==> config.mk <==
export PLATFORM = ihp-sg13g2
export DESIGN_NAME = mem_arbiter_flat
export DESIGN_NICKNAME = d
export VERILOG_FILES = /design/src/rtl/mem_arbiter_if.sv /design/src/rtl/mem_arbiter.sv /design/src/flat_wrapper.sv
export SDC_FILE = /design/constraint.sdc
export NUM_CORES = 1
export LEC_CHECK = 0
export BUFFER_PORTS_ARGS = -buffer_cell sg13g2_buf_4
export CORE_UTILIZATION = 40
export DETAILED_ROUTE_END_ITERATION = 6
export PLACE_DENSITY = 0.66
export SLEW_MARGIN = 0
export SYNTH_ARGS = -nofsm -noshare
export SYNTH_HDL_FRONTEND = slang
export SYNTH_SLANG_ARGS = --single-unit
==> constraint.sdc <==
create_clock -name Clk_Core -period 1.7 [get_ports Clk_Core]
set_input_delay 0.085 -clock Clk_Core [delete_from_list [all_inputs] [get_ports Clk_Core]]
set_output_delay 0.085 -clock Clk_Core [all_outputs]
set_load 0.01 [all_outputs]
==> src/rtl/mem_arbiter_if.sv <==
// ----------------------------------------------------------------------------
// mem_arbiter_if
// Bundles the instruction-fetch port, the data port, the memory port and the
// status outputs of mem_arbiter.
//   IF_*       : fetch request/grant, address, returned word, valid pulse
//   D_*        : data request/grant, address, store data, byte enables,
//                returned word, valid pulse
//   Mem_*      : registered memory request/address/data/strobes, ack, rdata
//   Core_Stall : core must wait; Bus_Err : timeout pulse
// Modports:
//   slave  - the arbiter itself
//   master - the environment (fetch unit, load/store unit, memory)
// ----------------------------------------------------------------------------
interface mem_arbiter_if;
    logic        IF_Req;
    logic [31:0] IF_Addr;
    logic        IF_Gnt;
    logic [31:0] IF_Rdata;
    logic        IF_Valid;

    logic        D_Req;
    logic [31:0] D_Addr;
    logic [31:0] D_Wdata;
    logic [3:0]  D_Wstrb;
    logic        D_Gnt;
    logic [31:0] D_Rdata;
    logic        D_Valid;

    logic        Mem_Req;
    logic [31:0] Mem_Addr;
    logic [31:0] Mem_Wdata;
    logic [3:0]  Mem_Wstrb;
    logic        Mem_Ack;
    logic [31:0] Mem_Rdata;

    logic        Core_Stall;
    logic        Bus_Err;

    modport slave (
        input  IF_Req, IF_Addr,
        input  D_Req, D_Addr, D_Wdata, D_Wstrb,
        input  Mem_Ack, Mem_Rdata,
        output IF_Gnt, IF_Rdata, IF_Valid,
        output D_Gnt, D_Rdata, D_Valid,
        output Mem_Req, Mem_Addr, Mem_Wdata, Mem_Wstrb,
        output Core_Stall, Bus_Err
    );

    modport master (
        output IF_Req, IF_Addr,
        output D_Req, D_Addr, D_Wdata, D_Wstrb,
        output Mem_Ack, Mem_Rdata,
        input  IF_Gnt, IF_Rdata, IF_Valid,
        input  D_Gnt, D_Rdata, D_Valid,
        input  Mem_Req, Mem_Addr, Mem_Wdata, Mem_Wstrb,
        input  Core_Stall, Bus_Err
    );
endinterface

==> src/rtl/mem_arbiter.sv <==
// ----------------------------------------------------------------------------
// mem_arbiter
// Shares one memory port between an instruction-fetch requester and a data
// requester. At most one access is outstanding. Ties in IDLE are resolved
// round-robin; an access without Mem_Ack for TIMEOUT_CYC cycles is aborted
// with a Bus_Err pulse and zero read data.
// Ports:
//   Clk_Core   - core clock, all state on rising edge
//   Rst_Core_N - synchronous active-low reset
//   bus        - mem_arbiter_if.slave (fetch, data, memory, status signals)
// Parameters:
//   TIMEOUT_CYC - cycles waited for Mem_Ack before abort (2..255)
// ----------------------------------------------------------------------------
module mem_arbiter #(
    parameter int unsigned TIMEOUT_CYC = 16
) (
    input  logic        Clk_Core,
    input  logic        Rst_Core_N,
    mem_arbiter_if.slave bus
);

    typedef enum logic [1:0] {
        IDLE,
        IF_BUSY,
        D_BUSY
    } state_t;

    localparam logic [7:0] WAIT_LAST = 8'(TIMEOUT_CYC - 1);

    state_t      state_q, state_d;
    logic        last_gnt_q, last_gnt_d;   // 1: data was served last
    logic [7:0]  wait_cnt_q, wait_cnt_d;
    logic        mem_req_q, mem_req_d;
    logic [31:0] mem_addr_q, mem_addr_d;
    logic [31:0] mem_wdata_q, mem_wdata_d;
    logic [3:0]  mem_wstrb_q, mem_wstrb_d;
    logic        if_valid_q, if_valid_d;
    logic        d_valid_q, d_valid_d;
    logic        bus_err_q, bus_err_d;
    logic [31:0] if_rdata_q, if_rdata_d;
    logic [31:0] d_rdata_q, d_rdata_d;
    logic        if_gnt, d_gnt;

    always_comb begin
        state_d     = state_q;
        last_gnt_d  = last_gnt_q;
        wait_cnt_d  = wait_cnt_q;
        mem_req_d   = mem_req_q;
        mem_addr_d  = mem_addr_q;
        mem_wdata_d = mem_wdata_q;
        mem_wstrb_d = mem_wstrb_q;
        if_valid_d  = 1'b0;
        d_valid_d   = 1'b0;
        bus_err_d   = 1'b0;
        if_rdata_d  = if_rdata_q;
        d_rdata_d   = d_rdata_q;
        if_gnt      = 1'b0;
        d_gnt       = 1'b0;

        case (state_q)
            IDLE: begin
                // Grants are combinational, so they are gated by reset here;
                // Mem_Ack is simply not looked at in this state.
                if (Rst_Core_N) begin
                    if (bus.IF_Req && (!bus.D_Req || last_gnt_q)) begin
                        if_gnt = 1'b1;
                    end else if (bus.D_Req) begin
                        d_gnt = 1'b1;
                    end
                end
                if (if_gnt) begin
                    state_d     = IF_BUSY;
                    mem_req_d   = 1'b1;
                    mem_addr_d  = bus.IF_Addr;
                    mem_wdata_d = '0;
                    mem_wstrb_d = '0;
                    wait_cnt_d  = '0;
                end else if (d_gnt) begin
                    state_d     = D_BUSY;
                    mem_req_d   = 1'b1;
                    mem_addr_d  = bus.D_Addr;
                    mem_wdata_d = bus.D_Wdata;
                    mem_wstrb_d = bus.D_Wstrb;
                    wait_cnt_d  = '0;
                end
            end

            IF_BUSY, D_BUSY: begin
                // Ack wins over a coinciding timeout.
                if (bus.Mem_Ack) begin
                    state_d    = IDLE;
                    mem_req_d  = 1'b0;
                    last_gnt_d = (state_q == D_BUSY);
                    if (state_q == IF_BUSY) begin
                        if_valid_d = 1'b1;
                        if_rdata_d = bus.Mem_Rdata;
                    end else begin
                        d_valid_d = 1'b1;
                        d_rdata_d = (mem_wstrb_q == 4'b0000) ? bus.Mem_Rdata : 32'h0;
                    end
                end else if (wait_cnt_q == WAIT_LAST) begin
                    state_d    = IDLE;
                    mem_req_d  = 1'b0;
                    last_gnt_d = (state_q == D_BUSY);
                    bus_err_d  = 1'b1;
                    if (state_q == IF_BUSY) begin
                        if_valid_d = 1'b1;
                        if_rdata_d = 32'h0;
                    end else begin
                        d_valid_d = 1'b1;
                        d_rdata_d = 32'h0;
                    end
                end else begin
                    wait_cnt_d = wait_cnt_q + 8'd1;
                end
            end

            default: begin
                state_d = IDLE;
            end
        endcase
    end

    always_ff @(posedge Clk_Core) begin
        if (!Rst_Core_N) begin
            state_q     <= IDLE;
            last_gnt_q  <= 1'b1;
            wait_cnt_q  <= '0;
            mem_req_q   <= 1'b0;
            mem_addr_q  <= '0;
            mem_wdata_q <= '0;
            mem_wstrb_q <= '0;
            if_valid_q  <= 1'b0;
            d_valid_q   <= 1'b0;
            bus_err_q   <= 1'b0;
            if_rdata_q  <= '0;
            d_rdata_q   <= '0;
        end else begin
            state_q     <= state_d;
            last_gnt_q  <= last_gnt_d;
            wait_cnt_q  <= wait_cnt_d;
            mem_req_q   <= mem_req_d;
            mem_addr_q  <= mem_addr_d;
            mem_wdata_q <= mem_wdata_d;
            mem_wstrb_q <= mem_wstrb_d;
            if_valid_q  <= if_valid_d;
            d_valid_q   <= d_valid_d;
            bus_err_q   <= bus_err_d;
            if_rdata_q  <= if_rdata_d;
            d_rdata_q   <= d_rdata_d;
        end
    end

    assign bus.IF_Gnt     = if_gnt;
    assign bus.D_Gnt      = d_gnt;
    assign bus.IF_Valid   = if_valid_q;
    assign bus.D_Valid    = d_valid_q;
    assign bus.IF_Rdata   = if_rdata_q;
    assign bus.D_Rdata    = d_rdata_q;
    assign bus.Mem_Req    = mem_req_q;
    assign bus.Mem_Addr   = mem_addr_q;
    assign bus.Mem_Wdata  = mem_wdata_q;
    assign bus.Mem_Wstrb  = mem_wstrb_q;
    assign bus.Bus_Err    = bus_err_q;
    // In IDLE this reduces to "a request is pending"; otherwise always high.
    assign bus.Core_Stall = (state_q != IDLE) || bus.IF_Req || bus.D_Req;

endmodule
==> src/flat_wrapper.sv <==
// flat-port wrapper written by rule: the top's interface ports become plain ports
module mem_arbiter_flat 
#(
    parameter int unsigned TIMEOUT_CYC = 16
)
  (Clk_Core, Rst_Core_N, bus_IF_Req, bus_IF_Addr, bus_D_Req, bus_D_Addr, bus_D_Wdata, bus_D_Wstrb, bus_Mem_Ack, bus_Mem_Rdata, bus_IF_Gnt, bus_IF_Rdata, bus_IF_Valid, bus_D_Gnt, bus_D_Rdata, bus_D_Valid, bus_Mem_Req, bus_Mem_Addr, bus_Mem_Wdata, bus_Mem_Wstrb, bus_Core_Stall, bus_Bus_Err);
  mem_arbiter_if bus_i ();
  input  logic Clk_Core;
  input  logic Rst_Core_N;
  input wire logic [$bits(bus_i.IF_Req)-1:0] bus_IF_Req;
  input wire logic [$bits(bus_i.IF_Addr)-1:0] bus_IF_Addr;
  input wire logic [$bits(bus_i.D_Req)-1:0] bus_D_Req;
  input wire logic [$bits(bus_i.D_Addr)-1:0] bus_D_Addr;
  input wire logic [$bits(bus_i.D_Wdata)-1:0] bus_D_Wdata;
  input wire logic [$bits(bus_i.D_Wstrb)-1:0] bus_D_Wstrb;
  input wire logic [$bits(bus_i.Mem_Ack)-1:0] bus_Mem_Ack;
  input wire logic [$bits(bus_i.Mem_Rdata)-1:0] bus_Mem_Rdata;
  output wire logic [$bits(bus_i.IF_Gnt)-1:0] bus_IF_Gnt;
  output wire logic [$bits(bus_i.IF_Rdata)-1:0] bus_IF_Rdata;
  output wire logic [$bits(bus_i.IF_Valid)-1:0] bus_IF_Valid;
  output wire logic [$bits(bus_i.D_Gnt)-1:0] bus_D_Gnt;
  output wire logic [$bits(bus_i.D_Rdata)-1:0] bus_D_Rdata;
  output wire logic [$bits(bus_i.D_Valid)-1:0] bus_D_Valid;
  output wire logic [$bits(bus_i.Mem_Req)-1:0] bus_Mem_Req;
  output wire logic [$bits(bus_i.Mem_Addr)-1:0] bus_Mem_Addr;
  output wire logic [$bits(bus_i.Mem_Wdata)-1:0] bus_Mem_Wdata;
  output wire logic [$bits(bus_i.Mem_Wstrb)-1:0] bus_Mem_Wstrb;
  output wire logic [$bits(bus_i.Core_Stall)-1:0] bus_Core_Stall;
  output wire logic [$bits(bus_i.Bus_Err)-1:0] bus_Bus_Err;
  assign bus_i.IF_Req = bus_IF_Req;
  assign bus_i.IF_Addr = bus_IF_Addr;
  assign bus_i.D_Req = bus_D_Req;
  assign bus_i.D_Addr = bus_D_Addr;
  assign bus_i.D_Wdata = bus_D_Wdata;
  assign bus_i.D_Wstrb = bus_D_Wstrb;
  assign bus_i.Mem_Ack = bus_Mem_Ack;
  assign bus_i.Mem_Rdata = bus_Mem_Rdata;
  assign bus_IF_Gnt = bus_i.IF_Gnt;
  assign bus_IF_Rdata = bus_i.IF_Rdata;
  assign bus_IF_Valid = bus_i.IF_Valid;
  assign bus_D_Gnt = bus_i.D_Gnt;
  assign bus_D_Rdata = bus_i.D_Rdata;
  assign bus_D_Valid = bus_i.D_Valid;
  assign bus_Mem_Req = bus_i.Mem_Req;
  assign bus_Mem_Addr = bus_i.Mem_Addr;
  assign bus_Mem_Wdata = bus_i.Mem_Wdata;
  assign bus_Mem_Wstrb = bus_i.Mem_Wstrb;
  assign bus_Core_Stall = bus_i.Core_Stall;
  assign bus_Bus_Err = bus_i.Bus_Err;
  mem_arbiter #(.TIMEOUT_CYC(TIMEOUT_CYC)) u_core (.Clk_Core(Clk_Core), .Rst_Core_N(Rst_Core_N), .bus(bus_i));
endmodule
==> results of run 1 <==
-- final timing paths --
check	start	slack, ns	cells past startpoint	to
max	u_core.last_gnt_q	0.08	7	u_core.bus.Mem_Addr[2]
min	bus_IF_Addr[14]	0.02	4	u_core.bus.Mem_Addr[14]
max reg2reg	u_core.last_gnt_q	0.08	7	u_core.bus.Mem_Addr[2]
min reg2reg	u_core.bus.D_Rdata[28]	0.29	2	u_core.bus.D_Rdata[28]
-- per-layer routing --
layer / up-vias / share of wire (%)
Metal5: - / 0
Metal3: 114 / 47
Metal1: 3870 / -
Metal2: 3277 / 51
Metal4: 0 / 1.9
-- cell usage after synthesis (3+ instances only) --
cell type	count
o21ai_1	104
nor2b_1	6
nand3_1	140
and4_1	3
a22oi_1	4
and3_1	33
a21oi_1	39
and2_1	6
buf_1	59
nor2_1	12
buf_8	7
nand2b_1	36
nor4_1	4
dfrbpq_1	147
inv_1	41
nand4_1	35
a21o_1	3
nand2_1	75
nor3_1	7
buf_2	12
-- tightest hold or removal path: cells and delay by family --
| family | cells | cell delay [ns] |
|---|---|---|
| buf+inv | 1 | 0.06 |
| simple gates | 3 | 0.21 |
-- metrics by stage --
stage,util (%),power (mW),area (µm²),setup WS (ns),instances
2_1_floorplan,-,5.48,14100,0.526,932
3_3_place_gp,56.7,6.03,18100,0.237,1238
3_5_place_dp,56.7,6.04,18100,0.191,1238
4_1_cts,65.6,10.2,21000,0.0249,1378
5_1_grt,65.7,10.5,21000,0.00558,1379
6_report,65.7,10.2,21000,0.0842,1379
-- kinds of logic (layout without fill, tap and decap cells) --
kind of cell / Yosys count / after routing
and+or+nand+nor: 360 / 360
AOI/OAI and AO/OA: 153 / 153
DFF: 147 / 147
buffers and inverters: 122 / 569
xor gates and xnor gates: 2 / 2
other: 1 / 147
muxes: 1 / 1
-- cells in the final DEF, fill, tap and decap left out, types with 36 or more instances in the layout --
cell type	count
buf_4	276
dfrbpq_1	147
tiehi	147
nand3_1	140
o21ai_1	104
buf_1	98
dlygate4sd3_1	79
nand2_1	75
inv_1	54
a21oi_1	39
nand2b_1	36
-- layout make-up --
cell class / count / area (µm²) / share of cell area [%]
clock buffers: 49 / 1500 / 7.15
clock inverters: 13 / 70.8 / 0.337
inverters: 41 / 223 / 1.06
multi-input cells: 516 / 4820 / 22.9
flip-flops and latches: 147 / 7200 / 34.3
tie cells: 147 / 1070 / 5.07
repair buffers: 466 / 6140 / 29.2
-- state kept, by name, indices dropped and copies added (netlist names) --
name and cells:
u_core.bus.IF_Rdata 32, u_core.bus.D_Rdata 32, u_core.bus.Mem_Wdata 32, u_core.bus.IF_Valid 1, u_core.last_gnt_q 1, u_core.bus.D_Valid 1
u_core.bus.Mem_Addr 32, u_core.bus.Mem_Wstrb 4, u_core.bus.Mem_Req 1, u_core.bus.Bus_Err 1, u_core.state_q 2, u_core.wait_cnt_q 8
-- power by group through the flow --
stage	Sequential (mW)	Combinational, mW	Clock (mW)
floorplan	5.04	0.439	0
global route	5.00	1.24	4.25
CTS	4.99	1.13	4.08
finish	4.99	1.14	4.03
global placement	5.03	1.00	0
detailed placement	5.03	1.01	0
-- repair_timing --
item	CTS	global route
hold buffers	78	1
hold endpoints to repair	106	1
endpoints found under the setup margin	0	4
resized for setup	0	5
==> impl_metrics.py, run 1 <==
metrics = {
    "floorplan": {
        "fp.dieH_um": 215,
        "core_area_um2": 32000,
        "die_area_um2": 46400,
        "die-width_um": 215,
        "start_util_pct": 40.7,
        "rows": 47,
        "num_io_pins": 276,
        "taps": 0,
    },
    "synthesis": {
        "synth_xor_area_share_pct": 0.223,
        "synth_flop_cell": "dfrbpq_1",
        "synth-simple-area-share_pct": 25.6,
        "postSynthAreaPerCell_um2": 16.6,
        "syn_inst": 786,
        "synth_top_area_share_pct": 55.3,
        "synth.distinct_cells": 30,
        "synth_comb_area_leader": "simple AND/OR/NAND/NOR gates",
        "synth_area_leaders": "dfrbpq_1 55%, nand3_1 9.8%, o21ai_1 7.3%",
        "synth_seq_area_share_pct": 55.3,
        "synth_compound_area_share_pct": 10.9,
        "mappedNetlistArea_um2": 13000,
        "yosys.area.top_type": "dfrbpq_1",
        "yosys_warnings": 1,
        "synth_seq_cells": 147,
        "synthMuxAreaShare_pct": 0.139,
    },
    "detailed_routing": {
        "drt_iter0_drc": 333,
        "drtAntennaViolNets": 0,
        "vias": 7261,
        "viasPerCell": 5.27,
        "wl_per_cell_um": 26.3,
        "wl_metal2_um": 18400,
        "wl_um": 36200,
        "routed-wl-metal3_um": 17100,
        "drt_pass1_iterations": 4,
        "drc": 0,
        "dr_wl_metal4_um": 689,
    },
    "outcome": {
        "status": "complete, but fails checks",
        "violations": "max-fanout violations",
    },
    "timing": {
        "hold_viol": 0,
        "drv_fanout": 1,
        "fmax_ghz": 0.619,
        "timing.hold.ws_ns": 0.0216,
        "setup_violations": 0,
        "tns_ns": 0,
        "finalWorstPathRequiredPeriod_ns": 1.62,
        "rsz0062_at_grt": "no",
        "slew_violations": 0,
        "period_share_pct": 95.0,
        "fin_worst_skew_ns": 0.00570,
        "relSlewSlack_pct": 86.6,
        "worst_pin_slew_ns": 0.335,
    },
    "setup_path": {
        "required_ns": 1.95,
        "critPathMaxStageDelay_ns": 0.37,
        "cp.arrival_ns": 1.87,
        "path_buf_inv": 3,
        "cp_top_family": "buffers and inverters",
        "slowest_stage": "dlygate4sd3_1",
        "crit_chain": "nand2b_1, buf_1, buf_1, nand3_1, nand3_1, dlygate4sd3_1, and3_1",
        "crit_fanout": 7,
        "startpoint_type": "register",
        "end_kind": "register",
        "path_class": "register to register",
    },
    "power": {
        "p_comb_share_pct": 11.2,
        "switching_power_mw": 1.84,
        "p_leak_nw": 869,
        "seq_power_share_pct": 49.1,
        "powerDensity_nw_per_um2": 484,
        "p_int_mw": 8.33,
        "peakVddDrop_uv": 12500,
        "p_clk_share_pct": 39.7,
        "swShare_pct": 18.1,
    },
    "clock_tree": {
        "clk_pin_slew_ns": 0.03,
        "postCtsSetupRepairBufs": 0,
        "clockBufferDepth": 3,
        "cts.sinks": 147,
        "clock_latency_ns": 0.37,
        "htreeDepth": 5,
        "cts_root_buf": "buf_8",
        "cts_buffers": 49,
        "cts_tree": "built",
    },
    "placement": {
        "dp_hpwl_um": 28600,
        "gp_congestion": 0.544,
        "placement.io_buffers": 275,
    },
    "cells_and_area": {
        "num_antenna_cells": 0,
        "n_fill_cell": 1564,
        "nNetsFinal": 1505,
        "drive_gt1_share_pct": 24.8,
        "area_growth_pct": 61.6,
    },
    "grt": {
        "track_usage_pct": 10.2,
        "grt_pass1_vias": 7555,
        "metal2_usage_pct": 25.0,
        "grt-busiest-layer": "Metal2",
        "grt_max_degree": 17,
        "grt_pass1_wl_um": 53900,
        "metal3_usage_pct": 16.7,
        "grtUsagemetal4_pct": 0,
        "gr-total-overflow": 0,
        "antenna_found_initial": 0,
    },
    "worst_hold_path": {
        "hp-class": "input pin to register",
    },
    "job": {
        "maxCapViolations": 0,
    },
}
Power figures use the tool's default switching activity.
==> run 2: changes to the inputs <==
--- a/config.mk
+++ b/config.mk
@@ -5,9 +5,12 @@
 export SDC_FILE = /design/constraint.sdc
 export NUM_CORES = 1
 export LEC_CHECK = 0
+export ABC_CLOCK_PERIOD_IN_PS = 1700
 export BUFFER_PORTS_ARGS = -buffer_cell sg13g2_buf_4
+export CORE_MARGIN = 24
 export CORE_UTILIZATION = 40
 export DETAILED_ROUTE_END_ITERATION = 6
+export HOLD_SLACK_MARGIN = 0.06
 export PLACE_DENSITY = 0.66
 export SLEW_MARGIN = 0
 export SYNTH_ARGS = -nofsm -noshare
==> run 2 against run 1 <==
- clock skew grew 0.0038 ns
- maximum frequency grew 0.46%
- global-route usage shrank 0.15 points
- the flow still finishes with violations (max-fanout violations)
- non-clock buffer count grew 60
==> impl_metrics.py, run 2 (synthesis results as in run 1) <==
metrics = {
    "floorplan": {
        "taps": 0,
        "fp.dieH_um": 228,
        "num_io_pins": 276,
        "rows": 47,
        "core_area_um2": 32000,
        "start_util_pct": 40.7,
        "die-width_um": 228,
        "die_area_um2": 52200,
    },
    "timing": {
        "fmax_ghz": 0.622,
        "drv_fanout": 1,
        "relSlewSlack_pct": 85.3,
        "hold_viol": 0,
        "rsz0062_at_grt": "no",
        "period_share_pct": 94.6,
        "fin_ws_ns": 0.0917,
        "slew_violations": 0,
        "tns_ns": 0,
        "fin_worst_skew_ns": 0.00953,
        "worst_pin_slew_ns": 0.368,
        "finalWorstPathRequiredPeriod_ns": 1.61,
        "setup_violations": 0,
    },
    "job": {
        "maxCapViolations": 0,
    },
    "setup_path": {
        "slowest_stage": "dlygate4sd3_1",
        "path_class": "input pin to register",
        "critPathMaxStageDelay_ns": 0.40,
        "r2r_cells": 7,
        "cpMostUsedCell": "buf_1",
        "r2r-start": "u_core.last_gnt_q",
        "timing.rr.end": "u_core.bus.Mem_Addr[12]",
        "required_ns": 1.95,
        "cp.arrival_ns": 1.86,
        "crit_fanout": 8,
        "path_buf_inv": 6,
        "startpoint_type": "input pin",
        "end_kind": "register",
        "ff2ff_setup_slack_ns": 0.13,
        "crit_chain": "dlygate4sd3_1, buf_4, buf_1, nand2_2, buf_1, buf_1, o21ai_1, nand3_1, dlygate4sd3_1, and3_1",
        "cp_top_family": "buffers and inverters",
    },
    "outcome": {
        "violations": "max-fanout violations",
        "status": "complete, but fails checks",
    },
    "clock_tree": {
        "clk_pin_slew_ns": 0.03,
        "clock_latency_ns": 0.37,
        "cts.sinks": 147,
        "htreeDepth": 5,
        "cts_buffers": 49,
        "clockBufferDepth": 3,
        "cts_tree": "built",
        "cts_root_buf": "buf_8",
    },
    "detailed_routing": {
        "drt_iter0_drc": 429,
        "wl_metal2_um": 20200,
        "wl_per_cell_um": 27.8,
        "highest_layer": "Metal4",
        "viasPerCell": 5.39,
        "dr_wl_metal4_um": 1450,
        "wl_um": 40000,
        "routed-wl-metal3_um": 18300,
        "drc": 0,
        "vias": 7752,
        "drt_pass1_iterations": 5,
        "drtAntennaViolNets": 0,
    },
    "cells_and_area": {
        "n_fill_cell": 1466,
        "drive_gt1_share_pct": 24.4,
        "mostFrequentLayoutCells": "278 x buf_4, 147 x dfrbpq_1, 147 x tiehi",
        "area_growth_pct": 69.1,
        "layout_commonest_cell": "buf_4",
        "nNetsFinal": 1565,
        "final_cell_area_um2": 22000,
        "final_core_util_pct": 68.8,
        "num_antenna_cells": 0,
    },
    "placement": {
        "dp_hpwl_um": 30100,
        "preCtsSetupSlack_ns": 0.219,
        "placement.io_buffers": 275,
        "placed_area_um2": 18200,
        "gp_congestion": 0.623,
    },
    "grt": {
        "grt_pass1_wl_um": 59000,
        "grt_max_degree": 17,
        "gr-total-overflow": 0,
        "antenna_found_initial": 0,
        "track_usage_pct": 10.1,
        "grt_pass1_vias": 8004,
    },
    "worst_hold_path": {
        "hp-start": "bus_IF_Addr[0]",
        "whs_path_depth": 4,
        "hold-path-endpoint": "u_core.bus.Mem_Addr[0]",
        "hp-class": "input pin to register",
    },
    "power": {
        "p_leak_nw": 837,
        "powerDensity_nw_per_um2": 469,
        "peakVddDrop_uv": 10700,
    },
}
## run 2: worst register-to-register path: cells and delay by family (launching register included)
kind / cells / stage delay [ns]
AND/OR/NAND/NOR: 4 / 0.50
buffers and inverters: 3 / 0.72
flip-flops: 1 / 0.23
## run 2: worst max-delay path by stage
stage	from	end	cells after the start
finish	Rst_Core_N	u_core.bus.Mem_Addr[28]	10
global route	Rst_Core_N	bus_IF_Gnt	8
CTS	Rst_Core_N	u_core.bus.Mem_Addr[20]	9
detailed placement	u_core.wait_cnt_q[1]	u_core.bus.IF_Rdata[22]	6
global placement	u_core.wait_cnt_q[1]	u_core.bus.IF_Rdata[24]	6
floorplan	u_core.wait_cnt_q[4]	u_core.bus.IF_Rdata[10]	7
## run 2: routing by layer
layer / up-vias / GRT usage [%]
Metal5: - / 0
Metal4: 0 / 0.347
Metal3: 188 / 15.9
Metal2: 3575 / 25.1
Metal1: 3989 / -
## run 2: area by class of cell
cell class | instances | area, µm² | area share (%)
inverter | 41 | 223 | 1.01
tie | 147 | 1070 | 4.85
multi-input combinational | 516 | 4830 | 21.9
sequential | 147 | 7200 | 32.7
timing repair buffer | 526 | 7110 | 32.3
clock buffer | 49 | 1500 | 6.84
clock inverter | 13 | 70.8 | 0.322
## run 2: where the power goes
group	internal [mW]	total, mW	switching [mW]
Combinational	0.696	1.27	0.572
Clock	2.81	4.05	1.24
Sequential	4.92	4.99	0.0733
Total	8.42	10.3	1.89
## run 2: through the flow
step	hold WS, ns	power (mW)	std cells
after floorplan	0.184	5.48	932
after global placement	0.255	6.05	1243
after detailed placement	0.262	6.06	1243
after CTS	0.0659	10.3	1437
after global routing	0.0724	10.6	1439
final	0.0801	10.3	1439
## run 2: repair_timing
item                       4_1_cts  5_1_grt
resized for setup                0        6
hold endpoints to repair       136        0
setup buffers                    0        2
hold buffers                   132        0
setup endpoints to repair        0       24
==> run 3: changes to the inputs <==
--- a/config.mk
+++ b/config.mk
@@ -7,7 +7,7 @@
 export LEC_CHECK = 0
 export ABC_CLOCK_PERIOD_IN_PS = 1700
 export BUFFER_PORTS_ARGS = -buffer_cell sg13g2_buf_4
-export CORE_MARGIN = 24
+export CORE_MARGIN = 18
 export CORE_UTILIZATION = 40
 export DETAILED_ROUTE_END_ITERATION = 6
 export HOLD_SLACK_MARGIN = 0.06
==> run 3 against run 2 <==
- worst hold slack better by 0.056 ns
- cell area increased by 0.12%
- via count decreased by 1.6%
- first-iteration DRC count shrank 13%
- cell count is 0.28% lower
- utilization rose by 0.079 points
- critical path type unchanged
- maximum frequency is 1.9% lower
- sequential share of layout area is essentially flat
- the run still ends with max-fanout violations unresolved
==> impl_metrics.py, run 3 (synthesis results as in run 1) <==
metrics = {
    "grt": {
        "grt_pass1_wl_um": 56400,
        "grt_pass1_vias": 7990,
        "track_usage_pct": 10.4,
        "antenna_found_initial": 0,
        "grt_max_degree": 17,
        "gr-total-overflow": 0,
    },
    "clock_tree": {
        "clock_latency_ns": 0.37,
        "clk_pin_slew_ns": 0.03,
        "cts_buffers": 49,
        "clockBufferDepth": 3,
        "cts_root_buf": "buf_8",
        "cts.sinks": 147,
        "cts_tree": "built",
        "htreeDepth": 5,
        "postCtsSetupRepairBufs": 0,
    },
    "floorplan": {
        "fp.dieH_um": 216,
        "die_area_um2": 46800,
        "start_util_pct": 40.7,
        "die-width_um": 216,
        "taps": 0,
        "num_io_pins": 276,
        "rows": 47,
        "core_area_um2": 32000,
    },
    "detailed_routing": {
        "drtAntennaViolNets": 0,
        "dr_wl_metal4_um": 1010,
        "vias": 7626,
        "wl_metal2_um": 18900,
        "drt_pass1_iterations": 4,
        "wl_um": 37200,
        "drt_iter0_drc": 372,
        "drc": 0,
        "routed-wl-metal3_um": 17300,
        "viasPerCell": 5.31,
        "wl_per_cell_um": 25.9,
    },
    "setup_path": {
        "ff2ff_setup_slack_ns": 0.14,
        "end_kind": "register",
        "required_ns": 1.95,
        "r2r-start": "u_core.last_gnt_q",
        "startpoint_type": "input pin",
        "r2r_cells": 7,
        "cp.arrival_ns": 1.89,
        "timing.rr.end": "u_core.bus.Mem_Addr[16]",
        "path_class": "input pin to register",
        "startpoint": "Rst_Core_N",
        "crit_fanout": 8,
    },
    "timing": {
        "slew_violations": 0,
        "rsz0062_at_grt": "yes",
        "worst_pin_slew_ns": 0.325,
        "hold_viol": 0,
        "relSlewSlack_pct": 87.0,
        "finalWorstPathRequiredPeriod_ns": 1.64,
        "fmax_ghz": 0.610,
        "drv_fanout": 1,
        "period_share_pct": 96.5,
        "fin_worst_skew_ns": 0.00522,
        "tns_ns": 0,
        "setup_violations": 0,
    },
    "cells_and_area": {
        "final_core_util_pct": 68.9,
        "nNetsFinal": 1561,
        "stdcell_count": 1435,
        "n_fill_cell": 1485,
        "drive_gt1_share_pct": 24.3,
        "layout_commonest_cell": "buf_4",
        "area_growth_pct": 69.3,
        "regArea_um2": 7200,
        "num_antenna_cells": 0,
        "mostFrequentLayoutCells": "278 x buf_4, 147 x dfrbpq_1, 147 x tiehi",
        "multi_input_area_um2": 4830,
    },
    "power": {
        "fin_total_pwr_mw": 10.3,
        "powerDensity_nw_per_um2": 468,
        "p_leak_nw": 829,
        "peakVddDrop_uv": 7850,
    },
    "worst_hold_path": {
        "whs_path_depth": 5,
        "hp-start": "bus_IF_Req",
        "hold-path-endpoint": "u_core.wait_cnt_q[2]",
        "hp-class": "input pin to register",
    },
    "outcome": {
        "violations": "max-fanout violations",
        "status": "complete, but fails checks",
    },
    "placement": {
        "placement.io_buffers": 275,
        "dp_cells": 1238,
        "gp_congestion": 0.584,
        "dp_hpwl_um": 28300,
    },
    "job": {
        "maxCapViolations": 0,
    },
}
-- run 3: changes by cell type in the layout (fill, tap and decap cells not counted), sizes merged --
cell / change
buf: -7
dlygate4sd3: +3
-- run 3: worst max path at each step --
stage	cells past startpoint	end
finish	9	u_core.bus.Mem_Addr[16]
global route	9	u_core.bus.Mem_Addr[3]
CTS	10	u_core.bus.Mem_Addr[0]
detailed placement	8	u_core.bus.Mem_Wdata[16]
global placement	8	u_core.bus.Mem_Wdata[16]
floorplan	7	u_core.bus.IF_Rdata[10]
-- run 3: per-stage QoR --
| step | instance area (µm²) | setup slack (ns) | hold WS [ns] |
|---|---|---|---|
| after global placement | 18200 | 0.380 | 0.259 |
| after detailed placement | 18200 | 0.329 | 0.263 |
| after global routing | 22000 | -0.0184 | 0.140 |
| final | 22000 | 0.0601 | 0.136 |
| after floorplan | 14100 | 0.526 | 0.184 |
| after CTS | 22000 | 0.0110 | 0.106 |
-- run 3: worst max-delay path: stages --
cell	delay, ns
dlygate4sd3_1	0.37
buf_4	0.11
buf_1	0.19
nand2_2	0.19
buf_1	0.19
o21ai_1	0.16
nand3_1	0.11
dlygate4sd3_1	0.40
and3_1	0.09
-- run 3: layer usage --
metal | up-vias | track usage [%] | share of wire [%]
Metal1 | 3987 | - | -
Metal3 | 155 | 17.0 | 46
Metal2 | 3481 | 25.1 | 51
Metal4 | 3 | 0.345 | 2.7
Metal5 | - | 0 | 0.059
-- run 3: power by group --
part	switching (mW)	internal, mW
Combinational	0.562	0.697
Sequential	0.0711	4.92
Clock	1.24	2.81
Total	1.87	8.43
-- run 3: layout make-up --
type,instances,area share (%)
tie,147,4.84
clock buffer,49,6.83
inverter,41,1.01
multi-input combinational,516,21.9
sequential,147,32.7
clock inverter,13,0.321
timing repair buffer,522,32.4
-- run 3: repair_timing --
item,4_1_cts,5_1_grt
endpoints found under the setup margin,0,26
resized for setup,0,7
hold buffers,135,0
hold endpoints to repair,135,0
